## src/rtl/multi_tick_gen_pkg.sv

```systemverilog
// Shared types and helpers for the multi-channel divided-clock / strobe generator.
package multi_tick_gen_pkg;

  typedef enum logic [1:0] {
    CH_IDLE,
    CH_DELAY,
    CH_RUN,
    CH_HALT
  } ch_state_t;

  typedef enum logic [1:0] {
    G_IDLE,
    G_RUN,
    G_DONE
  } g_state_t;

  // A programmed half-period of 0 behaves exactly like 1.
  function automatic logic [63:0] clamp_half(input logic [63:0] hp);
    return (hp == 64'd0) ? 64'd1 : hp;
  endfunction

endpackage

```

## src/rtl/tick_chan.sv

```systemverilog
// One generator channel: phase delay, half-period down-counter, square wave,
// rising-edge strobe and rising-edge counter.
module tick_chan
  import multi_tick_gen_pkg::*;
#(
  parameter int CNT_W = 16,
  parameter int CYC_W = 8,
  parameter bit SAT   = 1'b0
) (
  input  logic             clk,
  input  logic             rst_n,
  input  logic             go,
  input  logic             halt,
  input  logic             clr,
  input  logic [CNT_W-1:0] half_period,
  input  logic [CNT_W-1:0] phase,
  output logic             gen_clk,
  output logic             rise,
  output logic [CYC_W-1:0] cyc,
  output logic             will_rise
);

  ch_state_t        state;
  logic [CNT_W-1:0] cnt;
  logic [CNT_W-1:0] h_r;
  logic [CNT_W-1:0] h_eff;

  assign h_eff     = CNT_W'(clamp_half(64'(half_period)));
  assign will_rise = (state == CH_RUN) && (cnt == '0) && !gen_clk;

  always_ff @(posedge clk or negedge rst_n) begin
    if (!rst_n) begin
      state   <= CH_IDLE;
      cnt     <= '0;
      h_r     <= '0;
      gen_clk <= 1'b0;
      rise    <= 1'b0;
      cyc     <= '0;
    end else if (clr) begin
      state   <= CH_IDLE;
      cnt     <= '0;
      h_r     <= '0;
      gen_clk <= 1'b0;
      rise    <= 1'b0;
      cyc     <= '0;
    end else if (go) begin
      h_r     <= h_eff;
      gen_clk <= 1'b0;
      rise    <= 1'b0;
      cyc     <= '0;
      if (phase == '0) begin
        state <= CH_RUN;
        cnt   <= h_eff - 1'b1;
      end else begin
        state <= CH_DELAY;
        cnt   <= phase - 1'b1;
      end
    end else begin
      rise <= 1'b0;
      // The terminal edge still performs its normal update; HALT only freezes later edges.
      case (state)
        CH_DELAY: begin
          if (cnt == '0) begin
            state <= CH_RUN;
            cnt   <= h_r - 1'b1;
          end else begin
            cnt <= cnt - 1'b1;
          end
          if (halt) state <= CH_HALT;
        end
        CH_RUN: begin
          if (cnt == '0) begin
            cnt     <= h_r - 1'b1;
            gen_clk <= ~gen_clk;
            if (!gen_clk) begin
              rise <= 1'b1;
              if (!(SAT && (cyc == '1))) cyc <= cyc + 1'b1;
            end
          end else begin
            cnt <= cnt - 1'b1;
          end
          if (halt) state <= CH_HALT;
        end
        default: ;
      endcase
    end
  end

endmodule

```

## src/rtl/multi_tick_gen.sv

```systemverilog
// Multi-channel divided-clock and strobe generator with a global run FSM that
// stops every channel once channel 0 reaches its terminal rising-edge count.
module multi_tick_gen
  import multi_tick_gen_pkg::*;
#(
  parameter int NUM_CH = 2,
  parameter int CNT_W  = 16,
  parameter int CYC_W  = 8
) (
  input  logic                    clk,
  input  logic                    rst_n,
  input  logic                    start,
  input  logic                    clear,
  input  logic [NUM_CH*CNT_W-1:0] half_period,
  input  logic [NUM_CH*CNT_W-1:0] phase,
  input  logic [CYC_W-1:0]        max_cyc,
  output logic [NUM_CH-1:0]       gen_clk,
  output logic [NUM_CH-1:0]       rise,
  output logic [NUM_CH*CYC_W-1:0] cyc,
  output logic [NUM_CH-1:0]       parity,
  output logic                    busy,
  output logic                    done
);

  g_state_t         g_state;
  logic [CYC_W-1:0] max_r;
  logic [NUM_CH-1:0] will_rise;
  logic             accept;
  logic             term;

  assign accept = start && !clear && (g_state != G_RUN);
  // An all-ones terminal count is unreachable since channel 0 saturates there.
  assign term   = (g_state == G_RUN) && will_rise[0] &&
                  (cyc[CYC_W-1:0] == max_r) && (max_r != '1);

  always_ff @(posedge clk or negedge rst_n) begin
    if (!rst_n) begin
      g_state <= G_IDLE;
      max_r   <= '0;
      busy    <= 1'b0;
      done    <= 1'b0;
    end else if (clear) begin
      g_state <= G_IDLE;
      busy    <= 1'b0;
      done    <= 1'b0;
    end else if (accept) begin
      g_state <= G_RUN;
      max_r   <= max_cyc;
      busy    <= 1'b1;
      done    <= 1'b0;
    end else if (term) begin
      g_state <= G_DONE;
      busy    <= 1'b0;
      done    <= 1'b1;
    end
  end

  for (genvar g = 0; g < NUM_CH; g++) begin : g_ch
    tick_chan #(
      .CNT_W(CNT_W),
      .CYC_W(CYC_W),
      .SAT  (g == 0)
    ) u_chan (
      .clk        (clk),
      .rst_n      (rst_n),
      .go         (accept),
      .halt       (term),
      .clr        (clear),
      .half_period(half_period[g*CNT_W +: CNT_W]),
      .phase      (phase[g*CNT_W +: CNT_W]),
      .gen_clk    (gen_clk[g]),
      .rise       (rise[g]),
      .cyc        (cyc[g*CYC_W +: CYC_W]),
      .will_rise  (will_rise[g])
    );
    assign parity[g] = cyc[g*CYC_W];
  end

endmodule
```

## config.mk

```make
export PLATFORM = ihp-sg13g2
export DESIGN_NAME = multi_tick_gen
export DESIGN_NICKNAME = d
export VERILOG_FILES = /design/src/rtl/multi_tick_gen_pkg.sv /design/src/rtl/tick_chan.sv /design/src/rtl/multi_tick_gen.sv
export SDC_FILE = /design/constraint.sdc
export NUM_CORES = 1
export LEC_CHECK = 0
export ABC_AREA = 1
export BUFFER_PORTS_ARGS = -buffer_cell sg13g2_buf_2
export CAP_MARGIN = 5
export CORE_MARGIN = 20
export CORE_UTILIZATION = 55
export CTS_CLUSTER_DIAMETER = 30
export CTS_CLUSTER_SIZE = 5
export DETAILED_ROUTE_END_ITERATION = 7
export GPL_ROUTABILITY_DRIVEN = 0
export PLACE_DENSITY = 0.85
export SKIP_CTS_REPAIR_TIMING = 1
export SLEW_MARGIN = 40
export SYNTH_ARGS = -nofsm -noshare
export SYNTH_HDL_FRONTEND = slang
export SYNTH_SLANG_ARGS = --single-unit
```

## constraint.sdc

```tcl
create_clock -name clk -period 5.4 [get_ports clk]
set_input_delay 0.27 -clock clk [delete_from_list [all_inputs] [get_ports clk]]
set_output_delay 0.27 -clock clk [all_outputs]
set_load 0.05 [all_outputs]
```

==> results.md, run 1 <==
* Gr usage total at 0.09133
* Crit end category: flip-flop
* Final Hold Fails at 0
* Avg Cell Area, Syn at 13.32 um^2
* Failing checks: max-fanout violations
* Synth-to-layout area growth at 13.57%
* Period utilization at 0.4913
* DRC at 0
* Net Sw Frac at 0.2663
* Layout Nets at 1004
* Clock skew at 5.243 ps
* Status: complete, but fails checks
* Max-fanout violation count at 1
* Yosys top cell area share at 0.4562
* Avg WL per Cell at 22.49 um
* H-tree lvl count at 4
* Sequential Power Share at 0.567
* Crit path max-delay family: simple AND/OR/NAND/NOR gates
* Biggest area consumer among synthesized cells: dfrbpq_1
* Setup TNS at 0 ps
* Row cnt at 35
* LEAKAGE at 444.7 nW
* Die Footprint at 31800 um^2
* # Max-Cap Violations at 0
* Critical Path RT at 5620 ps
* Combinational share of power at 0.236
* Synth area leaders: dfrbpq_1 (46%), o21ai_1 (9.9%), nand2_1 (9.7%)
* Ant diodes at 0
* DRT antenna net count at 0
* Crit Path Max Fanout at 8
* GR Overflow Total at 0
* Worst slack at placement at 2742 ps
* Post-DP HPWL at 17130 um
* Clock slew at reported path FFs at 40 ps
* Internal power at 1.565 mW
* Initial DRC count at 296
* Netlist cell types at 31
* Die W at 178.3 um
* Placed standard-cell area at 11480 um^2
* Clock Path Buffers at 2
* Mapped Area at 10520 um^2
* Vias per std cell at 5.859
* Die Span Y at 178.3 um
* Most common cell in the synthesized netlist: nand2_1
* Fraction of final layout cells sized beyond drive strength 1 at 0.1521
* Tap cells at 0
* Largest stage delay, worst path at 290 ps
* Fmax at 0.3769 GHz
* Worst-skew pair later-pin latency at 330 ps
* Largest net degree at the start of global routing at 17
* Worst VDD drop at 0.003937 V
* CP bufs+invs at 3
* Flops & latches, synth at 98
* Yosys warns at 1
* Syn Inst Count at 790
* Slew Limit Fails at 0
* Fraction of the yosys area taken by sequential cells at 0.4562
* HP Class: input pin to flip-flop
* Layout fillers at 963
* Initial antenna violation count at 0
* Element type at the critical path start: flip-flop
* Initial core utilization at 0.5774
* Main synth FF type: dfrbpq_1
* Setup Crit Path Kind: flip-flop to flip-flop
* Non-Filler Instances at 940
* Tmin final at 2653 ps
* Worst path slowest cell: nand4_1
* Core box area at 18230 um^2
* PnR worst setup slack at 2747 ps
* PwrDens at 178.5 nW/um^2
* First-pass GRT wire length at 33960 um
* Routed wire length at 21140 um
* Clock Sinks at 98
* Top cells by instance count after synthesis: nand2_1 (140), inv_1 (132), o21ai_1 (115)
* Final Cell Area at 11950 um^2
* Drt pass-1 iters at 4
* Setup violators final at 0
* Placed Instances at 909
* Sw Pwr at 0.5682 mW
* Port bufs at 99
* Clock Power Share at 0.196
* CP Cell Sequence: nand2_2, nand2_2, nor2_2, inv_8, buf_1, buf_1, nor2b_1, a22oi_1, nand2_1, nor3_2, nand4_1, nor3_2, nand4_1, nor3_2, nand2_2, nand2_1, nand3_1, nand2_1
* Actual slew at the worst max-slew pin at 379.4 ps
* Vias in the first global route at 5444
* Via count at 5507
* Synth Net Count at 866
* Util after Layout at 0.6557
* CTS root buf: buf_4
* Slew HR at 0.8487
* CTS Buf Count at 17
* RSZ-0062 raised after global routing: false
* CTS tree: built
* CP arrival at 2870 ps
* Ports at 100
==> layout make-up <==
cell class	instances	area (um^2)	share of cell area
flip-flops and latches	98	4801	0.4017
multi-input cells	530	4688	0.3923
repair buffers	147	1246	0.1043
inverters	134	747.5	0.06255
clock inverters	14	76.20	0.006376
clock buffers	17	391.9	0.03279
==> cell families after synthesis <==
group	synth area share
compound gates	0.1789
xor+xnor	0.01931
buf+inv	0.09828
flops	0.4562
mux	0.005173
simple gates	0.2421
==> registers in the layout (all words and copies together) (netlist names) <==
name                 cells
g_ch.u_chan.state        4
g_ch.u_chan.rise         2
g_ch.u_chan.gen_clk      2
g_ch.u_chan.cnt         32
g_ch.u_chan.h_r         32
g_ch.u_chan.cyc         16
g_state                  2
max_r                    8
==> final timing paths <==
| path | slack, ps | depth (start not counted) | end | from |
|---|---|---|---|---|
| worst max-delay path | 2750 | 18 | g_ch[0].u_chan.cnt[15]$_DFFE_PN0P_ | g_state[0]$_DFFE_PN0P_ |
| worst min-delay path | 100 | 3 | max_r[3]$_DFFE_PN0P_ | max_cyc[3] |
| worst max register to register | 2750 | 18 | g_ch[0].u_chan.cnt[15]$_DFFE_PN0P_ | g_state[0]$_DFFE_PN0P_ |
| worst min register to register | 290 | 1 | g_ch[1].u_chan.cyc[7]$_DFFE_PN0P_ | g_ch[1].u_chan.cyc[7]$_DFFE_PN0P_ |
| max in group asynchronous | 4430 | 4 | g_ch[0].u_chan.h_r[14]$_DFFE_PN0P_ | rst_n |
| min in group asynchronous | 200 | 1 | g_ch[1].u_chan.gen_clk$_DFFE_PN0P_ | rst_n |
==> worst reg2reg max path: stages (launching register included) <==
cell and delay (ps):
dfrbpq_1 210, nand2_2 70, nand2_2 60, nor2_2 100
inv_8 40, buf_1 160, buf_1 210, nor2b_1 90
a22oi_1 90, nand2_1 100, nor3_2 190, nand4_1 260
nor3_2 220, nand4_1 290, nor3_2 220, nand2_2 80
nand2_1 40, nand3_1 70, nand2_1 40
==> cell usage in the layout, fill, tap and decap left out, types with 10 or more instances in the layout <==
master | netlist | routed
buf_1 | 21 | 48
a21o_1 | 10 | 10
nand2_1 | 140 | 140
dfrbpq_1 | 98 | 98
a21oi_1 | 53 | 53
inv_1 | 132 | 146
nor3_1 | 10 | 10
nand2_2 | 12 | 12
o21ai_1 | 115 | 115
a22oi_1 | 20 | 20
nand3_1 | 29 | 29
nor2_1 | 86 | 86
buf_2 | 3 | 99
buf_8 | 2 | 16
==> metal layers <==
layer	vias up	track usage	wire, um
Metal1	2906	-	-
Metal2	2440	0.2329	11170
Metal3	158	0.1427	9166
Metal4	3	0	780
Metal5	-	0	22
==> power by group through the flow <==
stage | logic [mW] | clock network (mW) | registers (mW)
6_report | 0.504 | 0.419 | 1.21
4_1_cts | 0.497 | 0.425 | 1.21
3_5_place_dp | 0.494 | 0 | 1.22
5_1_grt | 0.564 | 0.450 | 1.22
2_1_floorplan | 0.361 | 0 | 1.21
3_3_place_gp | 0.482 | 0 | 1.22
==> metrics by stage <==
| step | hold WS [ps] | power (mW) |
|---|---|---|
| global route | 84.97 | 2.232 |
| finish | 99.23 | 2.134 |
| floorplan | 267.8 | 1.572 |
| global placement | 279.3 | 1.701 |
| detailed placement | 286.9 | 1.714 |
| CTS | 86.39 | 2.132 |
Power figures use the tool's default switching activity.
==> run 2, diff against run 1 <==
- CORE_UTILIZATION: 55 -> 52
- PLACE_DENSITY: 0.85 -> 0.84
- clock period: 5.4 -> 2.2 ns (I/O delays scaled with it)
==> results.md, run 2 (same netlist as run 1, synthesis figures left out) <==
* # Max-Cap Violations at 0
* Failing checks: negative hold slack, max-fanout violations, negative setup slack
* Worst path slowest cell: nand4_1
* Ant diodes at 0
* Fraction of final layout cells sized beyond drive strength 1 at 0.1714
* CTS root buf: buf_8
* Vias in the first global route at 5470
* CP Cell Sequence: inv_4, nand2_2, nand2_2, nor2_2, inv_8, buf_16, nor2_2, nand2_2, nand2_2, nand2_2, nor3_2, nand4_1, nor3_2, nand4_1, nor3_2, nand2_2, nand2_2, nand3_1, nand2_2
* Row cnt at 36
* Die Span Y at 182.3 um
* Max-fanout violation count at 1
* Reg area at 4805 um^2
* Actual slew at the worst max-slew pin at 373.9 ps
* Ports at 100
* DRT antenna net count at 0
* CP arrival at 2390 ps
* WHS at -0.07275 ps
* Gr usage total at 0.08710
* CP dominant cell by count: nand2_2
* Wire length on Metal3 at 9524 um
* Element type at the critical path start: flip-flop
* Final Hold Fails at 1
* Core box area at 19330 um^2
* Metal4 WL at 1166 um
* Layout Nets at 1050
* PwrDens at 466.2 nW/um^2
* Die Footprint at 33220 um^2
* WL Metal2 at 11940 um
* Routed wire length at 22660 um
* DRC at 0
* Initial antenna violation count at 0
* Clock slew at reported path FFs at 30 ps
* Critical Path RT at 2370 ps
* Vias per std cell at 5.754
* Layout fillers at 975
* Slew HR at 0.8509
* Initial core utilization at 0.5443
* H-tree lvl count at 4
* Drt pass-1 iters at 5
* Commonest cells after routing, fill and taps aside: inv_1 (145), nand2_1 (132), o21ai_1 (115)
* RSZ-0062 raised after global routing: true
* Crit end category: flip-flop
* Slew Limit Fails at 0
* First-pass GRT wire length at 34100 um
* Tmin final at 2219 ps
* Status: complete, but fails checks
* CP bufs+invs at 3
* Clock Path Buffers at 2
* Largest net degree at the start of global routing at 17
* CTS tree: built
* Worst VDD drop at 0.01229 V
* PnR worst setup slack at -18.66 ps
* Clock skew at 8.326 ps
* Setup TNS at -27.45 ps
* Setup Crit Path Kind: flip-flop to flip-flop
* Regs by FF count: g_ch.u_chan.cnt (32), g_ch.u_chan.h_r (32), g_ch.u_chan.cyc (16)
* Period utilization at 1.008
* Crit path max-delay family: simple AND/OR/NAND/NOR gates
* Tap cells at 0
* CTS Buf Count at 17
* Setup violators final at 2
* Largest stage delay, worst path at 230 ps
* Reg2Reg Setup Slack at -20 ps
* Post-DP HPWL at 17140 um
* GR Overflow Total at 0
* Synth-to-layout area growth at 22.83%
* Crit Path Max Fanout at 7
* Avg WL per Cell at 22.99 um
* Via count at 5673
* Top Metal Used: Metal5
* Initial DRC count at 345
* LEAKAGE at 478.6 nW
* HP Class: input pin to flip-flop
* Multi-input gate area at 4739 um^2
* Die W at 182.3 um
* Fmax at 0.4507 GHz
* Clock Sinks at 98
* Port bufs at 99
* Commonest non-fill, non-tap cell in the layout: inv_1
* Worst-skew pair later-pin latency at 290 ps
run 2: changes by cell type in the layout (fill, tap and decap cells not counted), moves of 3 or more:
| cell | delta |
|---|---|
| nand2_1 | -8 |
| buf_8 | -11 |
| buf_16 | +17 |
| buf_2 | +4 |
| buf_1 | +24 |
| nand2_2 | +8 |
| dlygate4sd3_1 | +12 |
| nor2_1 | -3 |
| nor2_2 | +3 |
run 2: path summary, 6_finish.rpt:
path,cells past startpoint,from,end
worst min register to register,2,g_ch[0].u_chan.state[0]$_DFFE_PN0P_,g_ch[0].u_chan.state[0]$_DFFE_PN0P_
worst max-delay path,19,g_state[1]$_DFFE_PN0P_,g_ch[1].u_chan.cnt[15]$_DFFE_PN0P_
min in group asynchronous,1,rst_n,g_ch[1].u_chan.h_r[2]$_DFFE_PN0P_
worst min-delay path,3,half_period[11],g_ch[0].u_chan.h_r[11]$_DFFE_PN0P_
max in group asynchronous,4,rst_n,max_r[1]$_DFFE_PN0P_
worst max register to register,19,g_state[1]$_DFFE_PN0P_,g_ch[1].u_chan.cnt[15]$_DFFE_PN0P_
run 2: power breakdown:
part | switching [mW] | internal (mW)
registers | 0.133 | 2.85
clock network | 0.546 | 1.11
logic | 0.881 | 0.507
total | 1.56 | 4.47
run 2: cell type report:
type                       count  area share
sequential                    98      0.3717
multi-input combinational    530      0.3666
clock inverter                14    0.005896
inverter                     134     0.05797
timing repair buffer         193      0.1398
clock buffer                  17     0.05797
run 2: tightest hold or removal path, delay by kind of cell:
| family | cells | cell delay [ps] |
|---|---|---|
| buffers and inverters | 1 | 70 |
| AOI/OAI and AO/OA | 1 | 40 |
| and+or+nand+nor | 1 | 40 |
run 2: metal layers:
layer | GRT usage | vias up
Metal1 | - | 2999
Metal3 | 0.1366 | 200
Metal5 | 0 | -
Metal2 | 0.2211 | 2471
Metal4 | 0.0004041 | 3
run 2: per-stage QoR:
stage / instance area, um^2 / worst slack [ps] / instances / total power, mW / util
final: 12930 / -18.66 / 986 / 6.026 / 0.6685
after detailed placement: 11560 / -61.66 / 919 / 4.249 / 0.5981
after global routing: 12930 / -197.8 / 986 / 6.271 / 0.6685
after global placement: 11560 / 53.01 / 919 / 4.215 / 0.5981
after CTS: 12390 / -76.68 / 950 / 5.918 / 0.6408
after floorplan: 10520 / 4.454 / 790 / 3.858 / -
==> run 3, diff against run 2 <==
- CELL_PAD_IN_SITES_DETAIL_PLACEMENT: default -> 1
- CELL_PAD_IN_SITES_GLOBAL_PLACEMENT: default -> 2
- CORE_UTILIZATION: 52 -> 39
- PLACE_DENSITY: 0.84 -> 0.94
- SYNTH_HIERARCHICAL: default -> 1
- clock period: 2.2 -> 2.7 ns (I/O delays scaled with it)
==> results.md, run 3 <==
* Status: complete, but fails checks
* Failing checks: max-fanout violations
* Worst VDD drop at 0.003173 V
* Clock Sinks at 98
* Clock Power Share at 0.274
* Sequential Power Share at 0.502
* # Max-Cap Violations at 0
* Initial antenna violation count at 0
* Non-Filler Instances at 934
* Regs by FF count: g_ch.u_chan/cnt (32), g_ch.u_chan/h_r (32), g_ch.u_chan/cyc (16)
* Net Sw Frac at 0.2548
* Main synth FF type: dfrbpq_1
* CTS tree: built
* Avg WL per Cell at 24.92 um
* First-pass GRT wire length at 36860 um
* CP arrival at 2610 ps
* Combinational share of power at 0.224
* Max-fanout violation count at 1
* Mapped Area at 10600 um^2
* Yosys warns at 5
* Crit Path Max Fanout at 8
* Top cells by instance count after synthesis: nand2_1 (142), nor2_1 (115), dfrbpq_1 (98)
* Most common cell in the synthesized netlist: nand2_1
* Clock Path Buffers at 2
* Ports at 100
* RSZ-0062 raised after global routing: false
* Sw Pwr at 1.253 mW
* Placed Instances at 897
* Die Span Y at 204.9 um
* Worst-skew pair later-pin latency at 300 ps
* Period utilization at 0.8999
* Syn Inst Count at 771
* WHS at 13.30 ps
* Critical Path RT at 2880 ps
* PnR worst setup slack at 270.4 ps
* Ant diodes at 0
* Crit end category: flip-flop
* HP Class: input pin to flip-flop
* DRT antenna net count at 0
* Slew HR at 0.8891
* Vias in the first global route at 5843
* CTS root buf: buf_8
* Final Hold Fails at 0
* Row cnt at 42
* Initial DRC count at 176
* Synth Net Count at 847
* Flops & latches, synth at 98
* Layout Nets at 998
* Netlist cell types at 29
* Fraction of the yosys area taken by sequential cells at 0.4529
* Avg Cell Area, Syn at 13.75 um^2
* Fraction of final layout cells sized beyond drive strength 1 at 0.1938
* Slew Limit Fails at 0
* Element type at the critical path start: flip-flop
* Vias per std cell at 5.677
* Setup violators final at 0
* Routed wire length at 23270 um
* Worst slack at placement at 171.8 ps
* Clock slew at reported path FFs at 30 ps
* H-tree lvl count at 4
* Util after Layout at 0.4792
* Setup TNS at 0 ps
* Gr usage total at 0.07453
* Die Footprint at 41970 um^2
* Tap cells at 0
* Initial core utilization at 0.4056
* DRC at 0
* Biggest area consumer among synthesized cells: dfrbpq_1
* Synth-to-layout area growth at 18.16%
* Core box area at 26140 um^2
* Fmax at 0.4116 GHz
* Setup Crit Path Kind: flip-flop to flip-flop
* Yosys top cell area share at 0.4529
* Largest net degree at the start of global routing at 17
* Port bufs at 99
* Commonest cells after routing, fill and taps aside: nand2_1 (142), nor2_1 (115), buf_2 (101)
* PwrDens at 392.4 nW/um^2
* Actual slew at the worst max-slew pin at 278.0 ps
* Drt pass-1 iters at 4
* CTS Buf Count at 17
* Tmin final at 2430 ps
* Die W at 204.9 um
* Internal power at 3.662 mW
* Synth area leaders: dfrbpq_1 (45%), nand2_1 (9.7%), nor2_1 (7.9%)
* Via count at 5302
* Commonest non-fill, non-tap cell in the layout: nand2_1
* GR Overflow Total at 0
* Post-DP HPWL at 19020 um
* LEAKAGE at 816.6 nW
* Clock skew at 4.680 ps
==> run 3: power by group through the flow <==
stage / registers [mW] / clock network (mW) / logic, mW
5_1_grt: 2.49 / 1.42 / 1.24
4_1_cts: 2.47 / 1.37 / 1.10
3_3_place_gp: 2.48 / 0 / 1.06
3_5_place_dp: 2.49 / 0 / 1.08
6_report: 2.47 / 1.35 / 1.10
2_1_floorplan: 2.46 / 0 / 0.790
==> run 3: routing by layer <==
metal,up-vias,track usage,wire length (um)
Metal3,40,0.1256,10770
Metal2,2387,0.1777,12320
Metal4,0,0.0003160,178
Metal1,2875,-,-
Metal5,-,0,0
==> run 3: area by class of cell <==
cell class	count	area, um^2
repair buffers	155	1315
clock inverters	14	76.20
inverters	84	484.4
fillers	1911	13610
multi-input cells	566	5100
clock buffers	17	749.3
flip-flops and latches	98	4801
==> run 3: path summary, 6_finish.rpt <==
kind,startpoint,endpoint,slack (ps),depth (start not counted)
max,done$_DFFE_PN0P_,g_ch[1].u_chan/cnt[15]$_DFFE_PN0P_,270,19
min,max_cyc[4],max_r[4]$_DFFE_PN0P_,10,3
max reg2reg,done$_DFFE_PN0P_,g_ch[1].u_chan/cnt[15]$_DFFE_PN0P_,270,19
min reg2reg,g_ch[1].u_chan/h_r[7]$_DFFE_PN0P_,g_ch[1].u_chan/h_r[7]$_DFFE_PN0P_,300,2
max in group asynchronous,rst_n,done$_DFFE_PN0P_,1870,4
min in group asynchronous,rst_n,g_ch[1].u_chan/cnt[13]$_DFFE_PN0P_,250,2
==> run 3: per-stage QoR <==
| stage | total power [mW] | cell area, um^2 |
|---|---|---|
| 2_1_floorplan | 3.246 | 10600 |
| 3_3_place_gp | 3.541 | 11650 |
| 3_5_place_dp | 3.569 | 11650 |
| 4_1_cts | 4.937 | 12480 |
| 5_1_grt | 5.154 | 12530 |
| 6_report | 4.916 | 12530 |
==> run 3: critical path, stage by stage (launching register included) <==
cell	delay [ps]
dfrbpq_1	210
inv_4	40
nand2_2	30
inv_2	30
nor3_2	210
buf_2	190
inv_1	100
nor2_1	70
nand2_1	60
nand2_1	70
nand4_1	190
nor3_2	150
nand3_1	200
nor3_2	170
nand3_1	190
nor3_2	160
nand2_1	80
nand2_1	40
nand3_1	70
nand2_1	40
==> run 3: kinds of logic (layout without fill, tap and decap cells) <==
logic type | after synthesis | after routing | synth area share
mux | 9 | 9 | 0.01540
compound gates | 152 | 152 | 0.1358
simple gates | 384 | 384 | 0.3011
flops | 98 | 98 | 0.4529
buf+inv | 107 | 270 | 0.06607
xor+xnor | 21 | 21 | 0.02875
